`src/rtl/puf_crp_pkg.sv`:
```
// Shared definitions for the PUF challenge/response collector.
// State codes, mode encodings and the width helpers used by the ports.
package puf_crp_pkg;

    localparam logic [2:0] ST_IDLE    = 3'd0;
    localparam logic [2:0] ST_PRST    = 3'd1;
    localparam logic [2:0] ST_APPLY   = 3'd2;
    localparam logic [2:0] ST_GUARD   = 3'd3;
    localparam logic [2:0] ST_WAIT    = 3'd4;
    localparam logic [2:0] ST_CAPTURE = 3'd5;
    localparam logic [2:0] ST_DONE    = 3'd6;

    localparam logic MODE_ENROLL = 1'b0;
    localparam logic MODE_VERIFY = 1'b1;

    function automatic int hd_width(input int num_chall, input int resp_w);
        return $clog2(num_chall * resp_w + 1);
    endfunction

    function automatic int cnt_width(input int num_chall);
        return $clog2(num_chall + 1);
    endfunction

    function automatic int pop_width(input int resp_w);
        return $clog2(resp_w + 1);
    endfunction

endpackage

```
`src/rtl/puf_popcount.sv`:
```
// Combinational population count of a response word.
module puf_popcount #(
    parameter int W     = 8,
    parameter int CNT_W = $clog2(W + 1)
) (
    input  logic [W-1:0]     value,
    output logic [CNT_W-1:0] count
);

    // NOTE: combinational logic uses blocking '=' with a default assigned first, so no latch is inferred.
    always_comb begin
        count = '0;
        for (int i = 0; i < W; i++) begin
            count = count + CNT_W'(value[i]);
        end
    end

endmodule

```
`src/rtl/puf_crp_collector.sv`:
```
// Sweeps challenges into a ring-oscillator PUF, enrolls or verifies responses against a CRP table.
// Optional macro PUF_CRP_MAJORITY_EN: three samples per challenge, bitwise majority vote.
module puf_crp_collector
    import puf_crp_pkg::*;
#(
    parameter int CHALL_W   = 8,
    parameter int RESP_W    = 8,
    parameter int NUM_CHALL = 256,
    parameter int GUARD     = 2,
    parameter int TIMEOUT   = 1024
) (
    input  logic                                      clk,
    input  logic                                      rst,
    input  logic                                      start,
    input  logic                                      mode,
    output logic                                      puf_en,
    output logic                                      puf_rst,
    output logic [CHALL_W-1:0]                        puf_chall,
    input  logic [RESP_W-1:0]                         puf_resp,
    input  logic                                      puf_ready,
    output logic                                      busy,
    output logic                                      done,
    output logic                                      enrolled,
    output logic [hd_width(NUM_CHALL, RESP_W)-1:0]    hd_total,
    output logic [cnt_width(NUM_CHALL)-1:0]           mismatch_cnt,
    output logic [cnt_width(NUM_CHALL)-1:0]           timeout_cnt,
    input  logic [CHALL_W-1:0]                        rd_addr,
    output logic [RESP_W-1:0]                         rd_data
);

    localparam int HD_W   = hd_width(NUM_CHALL, RESP_W);
    localparam int CNT_W  = cnt_width(NUM_CHALL);
    localparam int POP_W  = pop_width(RESP_W);
    localparam int GCNT_W = $clog2(GUARD + 1);
    localparam int WCNT_W = $clog2(TIMEOUT + 1);

    localparam logic [CHALL_W-1:0] LAST_IDX   = CHALL_W'(NUM_CHALL - 1);
    localparam logic [GCNT_W-1:0]  GUARD_LAST = GCNT_W'(GUARD - 1);
    localparam logic [WCNT_W-1:0]  WAIT_LAST  = WCNT_W'(TIMEOUT - 1);
    localparam logic [CNT_W-1:0]   CNT_MAX    = '1;

    logic [2:0]          state;
    logic                mode_r;
    logic [CHALL_W-1:0]  idx;
    logic [GCNT_W-1:0]   gcnt;
    logic [WCNT_W-1:0]   wcnt;
    logic [RESP_W-1:0]   cap;
    logic                tflag;
    logic [RESP_W-1:0]   crp_mem [2**CHALL_W];
    logic [RESP_W-1:0]   sample;
    logic                sample_done;
    logic [RESP_W-1:0]   diff;
    logic [POP_W-1:0]    pop;
    logic [HD_W:0]       hd_sum;
    logic [HD_W-1:0]     hd_next;

`ifdef PUF_CRP_MAJORITY_EN
    logic [1:0]          samp_n;
    logic [RESP_W-1:0]   s0, s1;
    logic [RESP_W-1:0]   maj;
    assign maj = (s0 & s1) | (s0 & sample) | (s1 & sample);
`endif

    assign busy        = (state != ST_IDLE);
    assign done        = (state == ST_DONE);
    assign puf_rst     = (state == ST_PRST);
    assign sample      = puf_ready ? puf_resp : '0;
    assign sample_done = puf_ready || (wcnt == WAIT_LAST);
    assign diff        = cap ^ crp_mem[idx];

    puf_popcount #(.W(RESP_W), .CNT_W(POP_W)) u_popcount (
        .value (diff),
        .count (pop)
    );

    // Hamming-distance accumulator clamps at its maximum instead of wrapping.
    assign hd_sum  = {1'b0, hd_total} + (HD_W + 1)'(pop);
    assign hd_next = hd_sum[HD_W] ? '1 : hd_sum[HD_W-1:0];

    // NOTE: sequential state uses non-blocking '<=' so every register updates from pre-edge values.
    always_ff @(posedge clk) begin
        if (rst) begin
            state        <= ST_IDLE;
            mode_r       <= MODE_ENROLL;
            idx          <= '0;
            gcnt         <= '0;
            wcnt         <= '0;
            cap          <= '0;
            tflag        <= 1'b0;
            puf_en       <= 1'b0;
            puf_chall    <= '0;
            enrolled     <= 1'b0;
            hd_total     <= '0;
            mismatch_cnt <= '0;
            timeout_cnt  <= '0;
`ifdef PUF_CRP_MAJORITY_EN
            samp_n       <= '0;
            s0           <= '0;
            s1           <= '0;
`endif
        end else begin
            case (state)
                ST_IDLE: if (start) begin
                    mode_r       <= mode;
                    hd_total     <= '0;
                    mismatch_cnt <= '0;
                    timeout_cnt  <= '0;
                    idx          <= '0;
                    if (mode == MODE_VERIFY && !enrolled) begin
                        state <= ST_DONE;
                    end else begin
                        state  <= ST_PRST;
                        puf_en <= 1'b1;
                        if (mode == MODE_ENROLL) enrolled <= 1'b0;
                    end
                end
                ST_PRST: begin
                    puf_chall <= '0;
                    state     <= ST_APPLY;
                end
                ST_APPLY: state <= ST_GUARD;
                ST_GUARD: begin
                    if (gcnt == GUARD_LAST) begin
                        gcnt  <= '0;
                        state <= ST_WAIT;
                    end else begin
                        gcnt <= gcnt + GCNT_W'(1);
                    end
                end
                ST_WAIT: begin
                    if (sample_done) begin
                        wcnt <= '0;
                        if (!puf_ready) tflag <= 1'b1;
`ifdef PUF_CRP_MAJORITY_EN
                        if (samp_n == 2'd2) begin
                            cap    <= maj;
                            samp_n <= '0;
                            state  <= ST_CAPTURE;
                        end else begin
                            if (samp_n == 2'd0) s0 <= sample;
                            else                s1 <= sample;
                            samp_n <= samp_n + 2'd1;
                            state  <= ST_GUARD;
                        end
`else
                        cap   <= sample;
                        state <= ST_CAPTURE;
`endif
                    end else begin
                        wcnt <= wcnt + WCNT_W'(1);
                    end
                end
                ST_CAPTURE: begin
                    tflag <= 1'b0;
                    if (tflag && timeout_cnt != CNT_MAX) timeout_cnt <= timeout_cnt + CNT_W'(1);
                    if (mode_r == MODE_VERIFY) begin
                        hd_total <= hd_next;
                        if (pop != '0 && mismatch_cnt != CNT_MAX) mismatch_cnt <= mismatch_cnt + CNT_W'(1);
                    end
                    if (idx == LAST_IDX) begin
                        puf_en <= 1'b0;
                        state  <= ST_DONE;
                    end else begin
                        idx       <= idx + CHALL_W'(1);
                        puf_chall <= idx + CHALL_W'(1);
                        state     <= ST_APPLY;
                    end
                end
                ST_DONE: begin
                    if (mode_r == MODE_ENROLL) enrolled <= 1'b1;
                    state <= ST_IDLE;
                end
                default: state <= ST_IDLE;
            endcase
        end
    end

    // NOTE: the CRP table is deliberately not reset; enrolled alone says whether its contents are valid.
    always_ff @(posedge clk) begin
        if (state == ST_CAPTURE && mode_r == MODE_ENROLL) crp_mem[idx] <= cap;
    end

    always_ff @(posedge clk) begin
        if (rst) rd_data <= '0;
        else     rd_data <= crp_mem[rd_addr];
    end

endmodule

```
`config.mk`:
```
export PLATFORM = asap7
export DESIGN_NAME = puf_crp_collector
export DESIGN_NICKNAME = d
export VERILOG_FILES = /design/src/rtl/puf_crp_pkg.sv /design/src/rtl/puf_popcount.sv /design/src/rtl/puf_crp_collector.sv
export SDC_FILE = /design/constraint.sdc
export NUM_CORES = 2
export LEC_CHECK = 0
export ABC_AREA = 1
export BUFFER_PORTS_ARGS = -buffer_cell BUFx2_ASAP7_75t_R
export CORE_ASPECT_RATIO = 0.8
export CORE_UTILIZATION = 58
export CORNER = BC
export DETAILED_ROUTE_END_ITERATION = 12
export PLACE_DENSITY = 0.76
export SLEW_MARGIN = 25
export SYNTH_ARGS = -nofsm -noshare
export SYNTH_HDL_FRONTEND = slang
export SYNTH_SLANG_ARGS = --single-unit
export TNS_END_PERCENT = 1
```
`constraint.sdc`:
```
# times in ps, capacitances in fF
create_clock -name clk -period 635 [get_ports clk]
set_clock_uncertainty 10 [all_clocks]
set_input_delay 31.75 -clock clk [delete_from_list [all_inputs] [get_ports clk]]
set_output_delay 31.75 -clock clk [all_outputs]
set_load 1 [all_outputs]
```
==> run metrics <==
Total Routed Length=53600 um; CTS Sinks=2138; mean post-synth cell area=0.117 sq um; Synth area leaders=DFFHQNx1, AO21x1, NOR2x1; Worst-path clk slew=between 15 and 20 ps; vias in the first global route=122000; crit path to=hd_total[6]; xor/xnor share of the synthesized area=0.0778%; Placed Area=1850 sq um; # diodes=0; Place WS=-81.7 ps; crit path max fanout=17; Setup crit start kind=flip-flop; Max stage delay on crit path=57 ps; setup TNS=-1434 ps; Worst VDD drop=6.49 mV; M4 WL=between 10000 and 15000 um; Post-synth ARST share=0%; CP Data Arrival Time=798 ps; io pins=a little over 70; outcome=finished with violations; drt first pass iters=5; core area=3190 sq um; post-DP HPWL=between 30000 and 40000 um; post-synthesis sequential area ratio=about a third; failing checks=max-slew violations, negative setup slack; FF+latch count, synth=around 2100; Post-Synthesis Cells=15900; # H-tree levels=3; Tightest Pin Transition=330 ps; largest area contributor in the netlist=DFFHQNx1; first-pass GRT wire length=roughly 76000 um; Die Ht=approximately 53 um; CP Class=flip-flop to flip-flop; share of cells above drive strength 1=between 10% and 20%; largest net degree at the start of global routing=roughly 130; max cap viols=0; simple-gate share of the synthesized area=roughly a fifth; Critical Path Most Common Cell=AOI21x1; Root Driver=BUFx16f; CTS max path bufs=3; final core occ=slightly above 60%; Port-buffer cells=between 70 and 80; wl on M2=around 18000 um; post-synthesis compound-gate area fraction=37.6%; Num CTS Buffers=~110; final-report hold violation count=0; hold_ws=around 18 ps; Final period util=116%; Slew Limit Fails=14; Remaining Overflow, GRT=0; antenna viol nets, final=0; # setup viols final=21; Synth Flop Type=DFFHQNx1; RSZ-0062 raised after global routing=yes; fin crit period=between 700 and 800 ps; post-synth top area share=33.6%; largest family of logic cells by synthesized area=compound AO/OA/AOI/OAI gates; drt wl/cell=3.30 um; Worst R2R Path Depth=36; Fmax=approximately 1400 MHz; Synth Net Count=around 16000; normalized max-slew margin=-2.98%; via count=between 100k and 150k; CTS tree=built; Starting Density=about three fifths; Die Area=3430 sq um; adder-cell share of the synthesized area=less than 1%; Die Wd=roughly 65 um; Via density=roughly 9.0; Total GRT Usage=around 18%; r2r setup slk=-99 ps; # DRC=0; GPL Wtd Cong=between 0.6 and 0.7; DR WL M3=about 24000 um; Hold Path Class=input port to flip-flop; library cells used by synthesis=44; drt first-iter violations=between 3000 and 4000; synth warn=1; slowest stage cell, crit path=FAx1; Clk Latency, worst-skew pair=a little under 100 ps; final instance area=~1900 sq um; Worst Path Required=~700 ps; reg2reg end=hd_total[6]; Nets=15600; # rows=~190; mapped cell area=about 1900 sq um; Leakage=~1300 nW; area added between synthesis and finish=3.83%; pwr dens=approximately 6600 nW/um^2; endpoint type of the worst setup path=flip-flop; slack of the critical path=-98.8 ps
-- how the worst min path moves through the flow --
stage,from,to,cells past startpoint
after floorplan,wcnt[9],wcnt[9],1
after global placement,wcnt[9],wcnt[9],1
after detailed placement,wcnt[9],wcnt[9],1
after CTS,rst,flip-flop,8
after global routing,rst,flip-flop,8
final,rst,flip-flop,8
-- registers in the layout, indices dropped and copies added, names as in the netlist, 9 cells and up, named ones only --
signal and count:
wcnt 11, hd_total 12, crp_mem 2048, timeout_cnt 9
mismatch_cnt 9
-- routing by layer --
metal	vias to the layer above	track usage [%]	share of wire, %
M1	53100	-	-
M3	13700	33.3	44
M5	73	2.78	2.5
M4	977	7.83	19
M2	79100	43.7	34
M6	4	0.197	0.20
M7	-	0.0192	0.013
-- report_power, final --
group	internal (W)	switching (W)	leakage [nW]
Clock	0.00274	0.00193	61.6
Combinational	0.00122	0.00167	1000
Sequential	0.00512	0.0000395	273
Total	0.00908	0.00365	1340
-- critical path: cells and delay by family (launching register included) --
kind	cells	cell delay (ps)
compound gates	12	145
xor+xnor	1	27
buf+inv	12	201
fa+ha+maj	5	179
flops	1	52
simple gates	6	70
-- cells in the mapped netlist (5+ instances only) --
cell type / number
AO21x1: 5025
NOR2x1: 2911
DFFHQNx1: 2138
BUFx2: 1237
INVx1: 843
OA21x2: 656
OAI21x1: 653
NAND2x1: 532
AOI21x1: 518
AND2x2: 326
AND3x1: 300
AOI211x1: 97
BUFx6f: 86
OA211x2: 83
AO221x1: 78
AO32x1: 71
BUFx3: 57
OR3x1: 55
NAND3x1: 50
BUFx4f: 32
OAI22x1: 27
BUFx12f: 23
OR2x2: 22
BUFx5: 14
AO22x1: 12
OA22x2: 12
NAND2x2: 10
XOR2x2: 8
BUFx4: 7
FAx1: 6
NOR3x1: 6
NOR2x2: 5
-- kinds of logic after synthesis --
family | after synthesis
AND/OR/NAND/NOR | 4226
buffers and inverters | 2305
adder cells (fa/ha/maj) | 6
AO/OA/AOI/OAI | 7236
XOR/XNOR | 9
flip-flops | 2138
-- cell type report --
cell class | instances | area (sq um)
fill | 16600 | 1260
clock buffer | 163 | 57.3
inverter | 849 | 38.7
clock inverter | 35 | 4.78
sequential | 2138 | 624
multi-input combinational | 11500 | 1080
tap | 563 | 16.4
timing repair inverter | 2 | 0.539
timing repair buffer | 1016 | 110
-- through the flow --
step                      total power (W)  std cells
final                              0.0127      16200
after CTS                          0.0126      16200
after floorplan                   0.00755      15900
after detailed placement          0.00810      15900
after global placement            0.00809      15900
after global routing               0.0129      16200
-- cell usage in the layout, fill, tap and decap left out, types with 27 or more instances in the layout --
master    synthesis  routed
AO221x1          78      78
NAND3x1          50      50
BUFx2          1237     190
AO32x1           71      71
OA21x2          656     656
OAI21x1         653     653
BUFx24            0     117
OAI22x1          27      27
OA211x2          83      83
NAND2x1         532     530
AOI211x1         97      97
INVx1           843     826
AOI21x1         518     518
AND2x2          326     326
BUFx6f           86     269
AO21x1         5025    5025
AND3x1          300     299
NOR2x1         2911    2909
OR3x1            55      55
INVx3             1      29
BUFx3            57     519
DFFHQNx1       2138    2132
-- timing repair --
action                                  CTS  global route
setup buffers                             8            29
hold buffers                            108             0
pin swaps                                14            44
hold endpoints to repair                 80             0
cloned                                    0             4
endpoints found under the setup margin   21            21
gates resized for setup                  17            54
Note: power is estimated with default switching activity, not from simulation.
